`src/rtl/mux_arb_n_if.sv`:
```
// Handshake bundle for mux_arb_n: N producer channels in, one registered
// consumer channel out.
interface mux_arb_n_if #(
  parameter int WIDTH = 1,
  parameter int N     = 4,
  parameter int SELW  = 2
);
  logic [N*WIDTH-1:0] in_data;
  logic [N-1:0]       in_valid;
  logic [N-1:0]       in_ready;
  logic               mode;
  logic [SELW-1:0]    sel;
  logic [WIDTH-1:0]   out_data;
  logic [SELW-1:0]    out_chan;
  logic               out_valid;
  logic               out_ready;

  modport master (
    output in_data,
    output in_valid,
    output mode,
    output sel,
    output out_ready,
    input  in_ready,
    input  out_data,
    input  out_chan,
    input  out_valid
  );

  modport slave (
    input  in_data,
    input  in_valid,
    input  mode,
    input  sel,
    input  out_ready,
    output in_ready,
    output out_data,
    output out_chan,
    output out_valid
  );
endinterface

```
`src/rtl/mux_arb_n.sv`:
```
// N-channel registered mux with fixed-select or round-robin arbitration
// and a one-entry valid/ready output register.
module mux_arb_n #(
  parameter int WIDTH = 1,
  parameter int N     = 4,
  parameter int SELW  = 2
) (
  input logic        clk,
  input logic        reset,
  mux_arb_n_if.slave bus
);

  logic [SELW-1:0]  rr_ptr;
  logic [SELW-1:0]  rr_ptr_nxt;
  logic             accept;
  logic             fx_hit;
  logic             hi_hit;
  logic             lo_hit;
  logic [SELW-1:0]  hi_g;
  logic [SELW-1:0]  lo_g;
  logic             grant_valid;
  logic [SELW-1:0]  g;
  logic [WIDTH-1:0] g_data;
  logic             xfer;

  assign accept = ~bus.out_valid | bus.out_ready;

  // Round-robin: lowest valid at/after rr_ptr wins, else lowest valid
  // overall (the wrapped part of the scan).
  always_comb begin
    hi_hit = 1'b0;
    lo_hit = 1'b0;
    hi_g   = '0;
    lo_g   = '0;
    fx_hit = 1'b0;
    for (int i = N - 1; i >= 0; i--) begin
      if (bus.in_valid[i]) begin
        lo_hit = 1'b1;
        lo_g   = SELW'(i);
        if (i >= int'(rr_ptr)) begin
          hi_hit = 1'b1;
          hi_g   = SELW'(i);
        end
      end
    end
    for (int i = 0; i < N; i++) begin
      if (int'(bus.sel) == i && bus.in_valid[i])
        fx_hit = 1'b1;
    end
  end

  always_comb begin
    grant_valid = 1'b0;
    g           = bus.sel;
    if (bus.mode) begin
      grant_valid = hi_hit | lo_hit;
      g           = hi_hit ? hi_g : lo_g;
    end else begin
      grant_valid = fx_hit;
    end
  end

  assign xfer = accept & grant_valid & ~reset;

  always_comb begin
    bus.in_ready = '0;
    g_data       = '0;
    for (int i = 0; i < N; i++) begin
      if (int'(g) == i) begin
        bus.in_ready[i] = xfer;
        g_data          = bus.in_data[i*WIDTH +: WIDTH];
      end
    end
  end

  assign rr_ptr_nxt = (g == SELW'(N - 1)) ? '0 : g + SELW'(1);

  always_ff @(posedge clk) begin
    if (reset) begin
      bus.out_valid <= 1'b0;
      bus.out_data  <= '0;
      bus.out_chan  <= '0;
      rr_ptr        <= '0;
    end else if (xfer) begin
      bus.out_valid <= 1'b1;
      bus.out_data  <= g_data;
      bus.out_chan  <= g;
      if (bus.mode)
        rr_ptr <= rr_ptr_nxt;
    end else if (bus.out_ready) begin
      bus.out_valid <= 1'b0;
    end
  end

endmodule

```
`src/flat_wrapper.sv`:
```
// flat-port wrapper written by rule: the top's interface ports become plain ports
module mux_arb_n_flat 
#(
  parameter int WIDTH = 1,
  parameter int N     = 4,
  parameter int SELW  = 2
)
  (clk, reset, bus_in_data, bus_in_valid, bus_mode, bus_sel, bus_out_ready, bus_in_ready, bus_out_data, bus_out_chan, bus_out_valid);
  mux_arb_n_if #(.WIDTH(WIDTH), .N(N), .SELW(SELW)) bus_i ();
  input logic clk;
  input logic reset;
  input wire logic [$bits(bus_i.in_data)-1:0] bus_in_data;
  input wire logic [$bits(bus_i.in_valid)-1:0] bus_in_valid;
  input wire logic [$bits(bus_i.mode)-1:0] bus_mode;
  input wire logic [$bits(bus_i.sel)-1:0] bus_sel;
  input wire logic [$bits(bus_i.out_ready)-1:0] bus_out_ready;
  output wire logic [$bits(bus_i.in_ready)-1:0] bus_in_ready;
  output wire logic [$bits(bus_i.out_data)-1:0] bus_out_data;
  output wire logic [$bits(bus_i.out_chan)-1:0] bus_out_chan;
  output wire logic [$bits(bus_i.out_valid)-1:0] bus_out_valid;
  assign bus_i.in_data = bus_in_data;
  assign bus_i.in_valid = bus_in_valid;
  assign bus_i.mode = bus_mode;
  assign bus_i.sel = bus_sel;
  assign bus_i.out_ready = bus_out_ready;
  assign bus_in_ready = bus_i.in_ready;
  assign bus_out_data = bus_i.out_data;
  assign bus_out_chan = bus_i.out_chan;
  assign bus_out_valid = bus_i.out_valid;
  mux_arb_n #(.WIDTH(WIDTH), .N(N), .SELW(SELW)) u_core (.clk(clk), .reset(reset), .bus(bus_i));
endmodule
```
`config.mk`:
```
export PLATFORM = asap7
export DESIGN_NAME = mux_arb_n_flat
export DESIGN_NICKNAME = d
export VERILOG_FILES = /design/src/rtl/mux_arb_n_if.sv /design/src/rtl/mux_arb_n.sv /design/src/flat_wrapper.sv
export SDC_FILE = /design/constraint.sdc
export NUM_CORES = 1
export LEC_CHECK = 0
export CAP_MARGIN = 40
export CORE_AREA = 1 1 5.1 5.3
export CORNER = TC
export CTS_CLUSTER_SIZE = 14
export DETAILED_ROUTE_END_ITERATION = 12
export DIE_AREA = 0 0 6.1 6.3
export DONT_BUFFER_PORTS = 1
export GPL_ROUTABILITY_DRIVEN = 0
export GPL_TIMING_DRIVEN = 0
export PLACE_DENSITY = 0.76
export SLEW_MARGIN = 0
export SYNTH_ARGS = -nofsm -noshare
export SYNTH_HDL_FRONTEND = slang
export SYNTH_SLANG_ARGS = --single-unit
```
`constraint.sdc`:
```
# times in ps, capacitances in fF
create_clock -name clk -period 290 [get_ports clk]
set_input_delay 58 -clock clk [delete_from_list [all_inputs] [get_ports clk]]
set_output_delay 58 -clock clk [all_outputs]
set_load 3 [all_outputs]
```
==> flow_summary_export.csv, run 1 <==
group,metric,value,unit
status,outcome,"finished, violations left",
status,violations,"setup timing",
route,vias,628,
clock_tree,clock_path_buffers,2,
finish,fin_nets,93,
power_and_ir_drop,p_seq_frac,0.370,
place,dpl_worst_slack,-8.80,ps
place,port_buffers,0,
synth,synth_top_cell_by_area,"DFFHQNx1",
clock_tree,numCtsBuffers,3,
route,dr.pass1.iters,2,
global_route,grt_pass1_vias,617,
route,routedWlPerCell,1.40,um
timing,tns,-23.9,ps
setup_path,crit_type,"reg2out",
timing,slew_viol_final,0,
setup_path,reg2reg_setup_slack,27,ps
run,drv_cap,0,
synth,synth_most_common_cell,"INVx1",
route,drtAntennaViolNets,0,
floorplanning,rows,15,
finish,area_growth,32.7,%
clock_tree,worstSkewPairLatency,36,ps
route,vias_per_cell,5.87,
route,drc_errors,0,
min_path,hold_class,"in2reg",
setup_path,slowest_delay,64,ps
timing,layout_setup_ws,-6.80,ps
finish,antenna_cells,0,
clock_tree,cts_tree,"built",
setup_path,cp.arrival,239,ps
place,dp.cells,96,
synth,netlist_area,7.49,um^2
floorplanning,pin_count,22,
synth,avgSynthCellArea,0.114,um^2
timing,period_share,1.02,
floorplanning,dieArea,38.4,um^2
floorplanning,fp.dieH,6.30,um
power_and_ir_drop,vdd.ir_drop.worst,2.14,mV
setup_path,crit_fanout,5,
timing,hold_ws,15.0,ps
power_and_ir_drop,power,0.0811,mW
clock_tree,clk_pin_slew,12,ps
power_and_ir_drop,leakagePower,8.21,nW
setup_path,start_kind,"flip-flop",
timing,slew-limit-headroom,0.857,
finish,multiInputGateArea,5.45,um^2
setup_path,crit_path_cell_trace,"INVx1 -> AO21x1 -> AOI221x1 -> AOI21x1 -> AND3x4",
floorplanning,core,16.4,um^2
synth,synth-compound-area-share,0.385,
synth,synth-xor-area-share,0.0214,
finish,fillers,95,
clock_tree,h-tree-depth,1,
power_and_ir_drop,p_int,0.0557,mW
setup_path,path_delay_family,"compound AO/OA/AOI/OAI gates",
synth,ys_async_sr_fraction,0,
global_route,grt_pass1_wl,247,um
timing,fin_skew,1.57,ps
timing,hold_violations,0,
finish,final_cells,107,
power_and_ir_drop,switching_share,0.314,
synth,yosysSeqAreaShare,0.233,
synth,ys_warn_count,1,
synth,synth_area_leaders,"DFFHQNx1 23%, OA211x2 11%, AO21x1 7.0%, AND3x1 5.8%, INVx1 5.8%",
clock_tree,cts-root-buf,"BUFx2",
power_and_ir_drop,combPwrFrac,0.399,
global_route,grt_max_degree,8,
synth,synthDistinctLibCells,23,
timing,rsz0062_at_grt,"yes",
synth,synth_seq_cells,6,
setup_path,setup.worst_path.end_class,"primary output",
global_route,grt.total_usage,0.0512,
timing,tightest_slew,45.9,ps
synth,synthTopCellsByCount,"10 x INVx1, 7 x OA211x2, 6 x AO21x1, 6 x DFFHQNx1",
setup_path,required,232,ps
timing,setup_viol,4,
setup_path,slowest_stage,"DFFHQNx1",
route,routed_wl,150,um
timing,min_period,297,ps
power_and_ir_drop,power_switching,0.0255,mW
setup_path,path_buf_inv,1,
synth,syn_inst,66,
clock_tree,cts.sinks,6,
synth,synth_comb_area_leader,"compound AO/OA/AOI/OAI gates",
synth,synth-main-ff-cell,"DFFHQNx1",
timing,fmax,3370,MHz
finish,ff_latch_area,1.75,um^2
clock_tree,hold_buffers,0,
global_route,grt_overflow,0,
power_and_ir_drop,clkPwrFrac,0.231,
synth,synth_nets,80,
synth,synth_top_area_frac,0.233,
finish,layout-drive-gt1-share,0.468,
synth,synthSimpleGateAreaFrac,0.259,
synth,synthAdderAreaFrac,0,
floorplanning,floorplan.initialDensity,0.457,
floorplanning,die_w,6.10,um
power_and_ir_drop,power_density,8160,mW/mm^2
route,drt_iter0_drc,14,
place,dp_hpwl,119,um
per-layer routing:
layer	vias up	track usage	wire length, um
M1	255	-	-
M3	41	0.0985	70
M4	15	0.0333	20
M7	-	0	0
M5	0	0.0326	11
M6	0	0	0
M2	317	0.0882	48
worst register-to-register path, stage by stage (launching register included):
cell and delay (ps):
DFFHQNx1 64, INVx1 21, AO21x1 20, AOI221x1 27, AOI21x1 35, BUFx3 28
XNOR2x2 34, OA211x2 31
layout make-up:
class / instances / share of cell area
sequential: 6 / 0.176
buffer: 2 / 0.0411
inverter: 11 / 0.0543
tap: 30 / 0.0880
timing repair buffer: 8 / 0.0704
multi-input combinational: 47 / 0.548
clock buffer: 3 / 0.0220
registers in the layout, summed over array words and instances (netlist names):
signal                flops
u_core.bus.out_chan       2
u_core.bus.out_valid      1
u_core.bus.out_data       1
u_core.rr_ptr             2
path summary, 6_finish.rpt:
path,start,end,cells after the start
worst min-delay path,reset,u_core.rr_ptr[0],1
worst max-delay path,u_core.rr_ptr[1],bus_in_ready[0],5
worst min register to register,u_core.bus.out_valid,u_core.bus.out_valid,2
worst max register to register,u_core.rr_ptr[1],u_core.rr_ptr[1],7
layout by cell type, fill, tap and decap left out:
cell type	instances
AND2x2	4
AND3x1	1
AND3x4	4
AO21x1	6
AO221x1	1
AOI211x1	1
AOI21x1	3
AOI221x1	1
BUFx12f	1
BUFx2	3
BUFx3	8
BUFx6f	1
DFFHQNx1	6
INVx1	10
INVx5	1
NAND2x1	5
NOR2x1	3
NOR3x1	1
OA211x2	7
OA21x2	4
OA22x2	1
OAI21x1	1
OR2x2	1
OR3x1	1
OR5x1	1
XNOR2x2	1
timing repair:
item                       4_1_cts  5_1_grt
resized for setup                3        0
setup buffers                    6        2
setup endpoints to repair        4        4
pin swaps                        4        1
cloned                           0        0
power by group through the flow:
stage	Clock (mW)	Combinational, mW	Sequential, mW
final	0.0188	0.0324	0.0300
after floorplan	0	0.0255	0.0305
after global routing	0.0200	0.0338	0.0301
after global placement	0	0.0270	0.0307
after CTS	0.0188	0.0315	0.0301
after detailed placement	0	0.0272	0.0307
cells by family after synthesis:
kind of cell	Yosys count
AOI/OAI and AO/OA	25
xor gates and xnor gates	1
buffers and inverters	13
DFF	6
and+or+nand+nor	21
metrics by stage:
| step | utilization | cell area [um^2] |
|---|---|---|
| floorplan | - | 7.84 |
| global placement | 0.532 | 8.72 |
| detailed placement | 0.532 | 8.72 |
| CTS | 0.596 | 9.77 |
| global route | 0.606 | 9.94 |
| finish | 0.606 | 9.94 |
Power figures use the tool's default switching activity.
==> inputs of run 2 (changes only) <==
--- a/config.mk
+++ b/config.mk
@@ -5,6 +5,7 @@
 export SDC_FILE = /design/constraint.sdc
 export NUM_CORES = 1
 export LEC_CHECK = 0
+export ABC_AREA = 1
 export CAP_MARGIN = 40
 export CORE_AREA = 1 1 5.1 5.3
 export CORNER = TC
@@ -14,7 +15,7 @@
 export DONT_BUFFER_PORTS = 1
 export GPL_ROUTABILITY_DRIVEN = 0
 export GPL_TIMING_DRIVEN = 0
-export PLACE_DENSITY = 0.76
+export PLACE_DENSITY = 0.81
 export SLEW_MARGIN = 0
 export SYNTH_ARGS = -nofsm -noshare
 export SYNTH_HDL_FRONTEND = slang
==> flow_summary_export.csv, run 2 <==
group,metric,value,unit
timing,period_share,1.02,
finish,antenna_cells,0,
global_route,grt_overflow,0,
clock_tree,worstSkewPairLatency,35,ps
route,drt_iter0_drc,9,
timing,slew-limit-headroom,0.830,
synth,synth-main-ff-cell,"DFFHQNx1",
synth,yosysSeqAreaShare,0.214,
global_route,grt_pass1_vias,652,
synth,syn_inst,77,
synth,synth_nets,91,
power_and_ir_drop,vdd.ir_drop.worst,3.32,mV
place,dpl_worst_slack,4.77,ps
clock_tree,hold_buffers,0,
clock_tree,numCtsBuffers,3,
timing,layout_setup_ws,-4.91,ps
finish,area_growth,27.8,%
timing,fin_skew,1.53,ps
finish,design_area,10.5,um^2
synth,avgSynthCellArea,0.106,um^2
finish,final_cell_mix,"14 x INVx1, 11 x NAND2x1, 11 x BUFx3, 9 x NOR2x1, 8 x AOI21x1",
finish,final_cells,121,
timing,setup_viol,2,
power_and_ir_drop,power_density,7820,mW/mm^2
place,port_buffers,0,
synth,synthAdderAreaFrac,0,
setup_path,crit_fanout,5,
global_route,grt_pass1_wl,269,um
power_and_ir_drop,power,0.0819,mW
setup_path,crit_path_cell_trace,"OAI21x1 -> NAND2x1 -> NOR2x1 -> OAI21x1 -> NAND2x1 -> NOR2x1",
floorplanning,core,16.4,um^2
timing,rsz0062_at_grt,"yes",
synth,ys_async_sr_fraction,0,
floorplanning,die_w,6.10,um
global_route,grt.total_usage,0.0537,
synth,synth_top_area_frac,0.214,
setup_path,path_delay_family,"simple AND/OR/NAND/NOR gates",
synth,synth-compound-area-share,0.283,
clock_tree,h-tree-depth,1,
timing,hold_ws,40.2,ps
status,violations,"setup timing",
finish,fin_nets,107,
timing,min_period,295,ps
synth,synthDistinctLibCells,17,
clock_tree,cts.sinks,6,
floorplanning,pin_count,22,
finish,finish.utilization,0.638,
setup_path,slowest_delay,74,ps
run,drv_cap,0,
clock_tree,clock_path_buffers,2,
route,drtAntennaViolNets,0,
synth,ys_warn_count,1,
setup_path,setup.worst_path.end_class,"primary output",
route,drc_errors,0,
synth,synth_comb_area_leader,"simple AND/OR/NAND/NOR gates",
route,dr.pass1.iters,3,
finish,final_common_cell,"INVx1",
clock_tree,cts-root-buf,"BUFx2",
route,routed_wl,154,um
timing,tns,-9.19,ps
global_route,grt_max_degree,7,
place,dp.cells,107,
timing,fmax,3390,MHz
min_path,hold_class,"in2reg",
setup_path,path_buf_inv,0,
floorplanning,floorplan.initialDensity,0.500,
setup_path,cp.arrival,237,ps
synth,synthSimpleGateAreaFrac,0.400,
clock_tree,cts_tree,"built",
synth,synth_seq_cells,6,
timing,tightest_slew,54.5,ps
finish,layout-drive-gt1-share,0.330,
setup_path,start_kind,"flip-flop",
floorplanning,rows,15,
floorplanning,fp.dieH,6.30,um
clock_tree,clk_pin_slew,12,ps
power_and_ir_drop,leakagePower,7.82,nW
route,vias,635,
setup_path,slowest_stage,"DFFHQNx2",
route,routedWlPerCell,1.27,um
finish,reg.largest.list,"u_core.bus.out_chan: 2 flops, u_core.rr_ptr: 2 flops",
status,outcome,"finished, violations left",
place,placed_area,9.07,um^2
synth,synth_top_cell_by_area,"DFFHQNx1",
synth,netlist_area,8.19,um^2
route,vias_per_cell,5.25,
setup_path,required,232,ps
synth,synth_most_common_cell,"INVx1",
synth,synth_area_leaders,"DFFHQNx1 21%, NAND2x1 12%, NOR2x1 12%, AOI21x1 11%, OAI21x1 10%",
timing,slew_viol_final,0,
floorplanning,dieArea,38.4,um^2
setup_path,crit_type,"reg2out",
synth,synthTopCellsByCount,"16 x INVx1, 11 x NAND2x1, 11 x NOR2x1",
place,dp_hpwl,114,um
synth,synth-xor-area-share,0,
timing,hold_violations,0,
==> run 2: cell types whose count changed after synthesis, moves of 2 or more <==
cell     change
AO21x1       -3
NOR2x1       +8
AND3x1       -5
INVx1        +6
OAI21x1      +6
OA211x2      -7
AOI21x1      +5
NAND2x1      +6
NAND3x1      +2
==> run 2: cells by family after synthesis <==
kind of cell | after synthesis
AOI/OAI and AO/OA | 21
buffers and inverters | 18
DFF | 6
and+or+nand+nor | 32
==> run 2: power breakdown <==
part / total (mW) / internal (mW) / switching [mW]
clock network: 0.0188 / 0.0105 / 0.00836
registers: 0.0292 / 0.0274 / 0.00170
logic: 0.0339 / 0.0143 / 0.0196
total: 0.0819 / 0.0522 / 0.0296
==> run 2: metal layers <==
metal | part of all wire | wire length [um] | global-route usage | up-vias
M6 | 0 | 0 | 0 | 0
M5 | 0.078 | 12 | 0.0250 | 0
M2 | 0.34 | 53 | 0.117 | 311
M1 | - | - | - | 266
M4 | 0.10 | 16 | 0.0241 | 14
M7 | 0 | 0 | 0 | -
M3 | 0.47 | 72 | 0.0985 | 44
==> run 2: area by class of cell <==
class / count / area [um^2]
timing repair buffer: 11 / 0.962
sequential: 6 / 1.76
clock buffer: 3 / 0.219
tap: 30 / 0.875
inverter: 17 / 0.802
buffer: 1 / 0.0729
fill: 88 / 5.93
multi-input combinational: 53 / 5.77
==> run 2: worst reg2reg max path: cells and delay by family, from the launching register on <==
kind,cells,stage delay (ps)
DFF,1,70
buffers and inverters,3,56
and+or+nand+nor,2,31
AOI/OAI and AO/OA,5,89
==> run 2: final timing paths <==
| path | startpoint | to | slack, ps | depth (start not counted) |
|---|---|---|---|---|
| min | bus_out_ready | u_core.bus.out_valid | 40 | 2 |
| max | u_core.rr_ptr[1] | bus_in_ready[2] | -5 | 6 |
| max reg2reg | u_core.rr_ptr[0] | u_core.bus.out_data | 32 | 10 |
| min reg2reg | u_core.bus.out_valid | u_core.bus.out_valid | 79 | 2 |
==> run 2: what timing repair did <==
action                                  in CTS  in global routing
pin swaps                                    5                  7
setup buffers                                7                  4
resized for setup                            3                  3
endpoints found under the setup margin       4                  4
==> inputs of run 3 (changes only) <==
--- a/config.mk
+++ b/config.mk
@@ -16,6 +16,7 @@
 export GPL_ROUTABILITY_DRIVEN = 0
 export GPL_TIMING_DRIVEN = 0
 export PLACE_DENSITY = 0.81
+export SETUP_SLACK_MARGIN = 30.0
 export SLEW_MARGIN = 0
 export SYNTH_ARGS = -nofsm -noshare
 export SYNTH_HDL_FRONTEND = slang
==> flow_summary_export.csv, run 3 (same netlist as run 2, synthesis figures left out) <==
group,metric,value,unit
place,dpl_worst_slack,6.75,ps
route,wl_m2,52,um
route,drtAntennaViolNets,0,
finish,area_growth,31.3,%
route,drc_errors,0,
floorplanning,core,16.4,um^2
clock_tree,h-tree-depth,1,
timing,tightest_slew,54.0,ps
timing,hold_ws,38.3,ps
global_route,grt_pass1_vias,676,
floorplanning,rows,15,
finish,fillers,86,
global_route,grt_max_degree,7,
run,drv_cap,0,
clock_tree,worstSkewPairLatency,37,ps
clock_tree,cts.sinks,6,
setup_path,setup.worst_path.end_class,"primary output",
setup_path,start_kind,"flip-flop",
power_and_ir_drop,power_density,7930,mW/mm^2
finish,ff_latch_area,1.76,um^2
timing,rsz0062_at_grt,"yes",
global_route,grt_pass1_wl,279,um
finish,fin_nets,108,
power_and_ir_drop,vdd.ir_drop.worst,3.47,mV
status,violations,"setup timing",
floorplanning,floorplan.initialDensity,0.500,
route,vias,645,
setup_path,required,232,ps
clock_tree,cts_tree,"built",
clock_tree,clk_pin_slew,14,ps
clock_tree,numCtsBuffers,3,
timing,layout_setup_ws,-9.40,ps
finish,layout-drive-gt1-share,0.359,
clock_tree,clock_path_buffers,2,
floorplanning,fp.dieH,6.30,um
timing,fin_skew,1.87,ps
route,dr.pass1.iters,3,
floorplanning,die_w,6.10,um
min_path,hold_class,"in2reg",
timing,period_share,1.03,
place,dp.cells,107,
finish,reg.largest.list,"u_core.bus.out_chan: 2 flops, u_core.rr_ptr: 2 flops",
setup_path,cp.arrival,241,ps
timing,min_period,299,ps
route,vias_per_cell,5.29,
finish,final_cells,122,
place,dp_hpwl,114,um
finish,multiInputGateArea,5.83,um^2
timing,setup_viol,4,
status,outcome,"finished, violations left",
timing,slew-limit-headroom,0.831,
power_and_ir_drop,leakagePower,8.24,nW
route,route.m4.wl,19,um
route,routed_wl,173,um
route,drt_iter0_drc,1,
timing,hold_violations,0,
route,routedWlPerCell,1.42,um
finish,final_common_cell,"INVx1",
clock_tree,cts-root-buf,"BUFx2",
global_route,grt.total_usage,0.0589,
floorplanning,pin_count,22,
route,wl_m3,82,um
setup_path,crit_type,"reg2out",
place,port_buffers,0,
setup_path,crit_fanout,5,
finish,antenna_cells,0,
timing,fmax,3340,MHz
timing,slew_viol_final,0,
global_route,grt_overflow,0,
finish,final_cell_mix,"13 x INVx1, 11 x NAND2x1, 10 x BUFx3, 8 x AOI21x1, 8 x NOR2x1",
floorplanning,dieArea,38.4,um^2
run 3: worst paths after layout:
path / start / end / slack [ps] / cells past startpoint
max: u_core.rr_ptr[1] / bus_in_ready[0] / -9 / 6
min reg2reg: u_core.bus.out_valid / u_core.bus.out_valid / 79 / 2
max reg2reg: u_core.rr_ptr[1] / u_core.bus.out_data / 35 / 10
min: bus_out_ready / u_core.bus.out_valid / 38 / 2
run 3: layout make-up:
class                      count  share of cell area
clock buffer                   3              0.0203
tap                           30              0.0813
sequential                     6               0.164
inverter                      17              0.0772
timing repair buffer          12               0.108
multi-input combinational     53               0.542
buffer                         1             0.00678
run 3: critical path, cell delays in order, from the launching register on:
cell	delay (ps)
DFFHQNx2	75
AND2x4	30
INVx2	8
NAND3x1	11
OAI21x1	31
OR2x2	33
NOR2x2	16
run 3: what timing repair did:
action | CTS | global route
gates resized for setup | 5 | 6
hold buffers | 0 | 0
pin swaps | 8 | 8
setup buffers | 10 | 2
setup endpoints to repair | 4 | 5
run 3: routing by layer:
layer / share of wire / GRT usage
M2: 0.30 / 0.108
M3: 0.47 / 0.116
M4: 0.11 / 0.0275
M5: 0.10 / 0.0381
M6: 0 / 0
M7: 0 / 0
run 3: where the power goes:
| group | switching, mW | internal (mW) | leakage (nW) |
|---|---|---|---|
| sequential | 0.00175 | 0.0274 | 1.40 |
| combinational | 0.0206 | 0.0158 | 6.64 |
| clock | 0.00926 | 0.0105 | 0.205 |
| total | 0.0316 | 0.0537 | 8.24 |
run 3: metrics by stage:
step / TNS [ps] / instance area (um^2) / util / power (mW)
floorplan: 0 / 8.27 / - / 0.0549
global placement: 0 / 9.14 / 0.557 / 0.0564
detailed placement: 0 / 9.14 / 0.557 / 0.0568
CTS: -19.4 / 10.4 / 0.633 / 0.0823
global route: -59.0 / 10.8 / 0.656 / 0.0884
finish: -26.3 / 10.8 / 0.656 / 0.0853
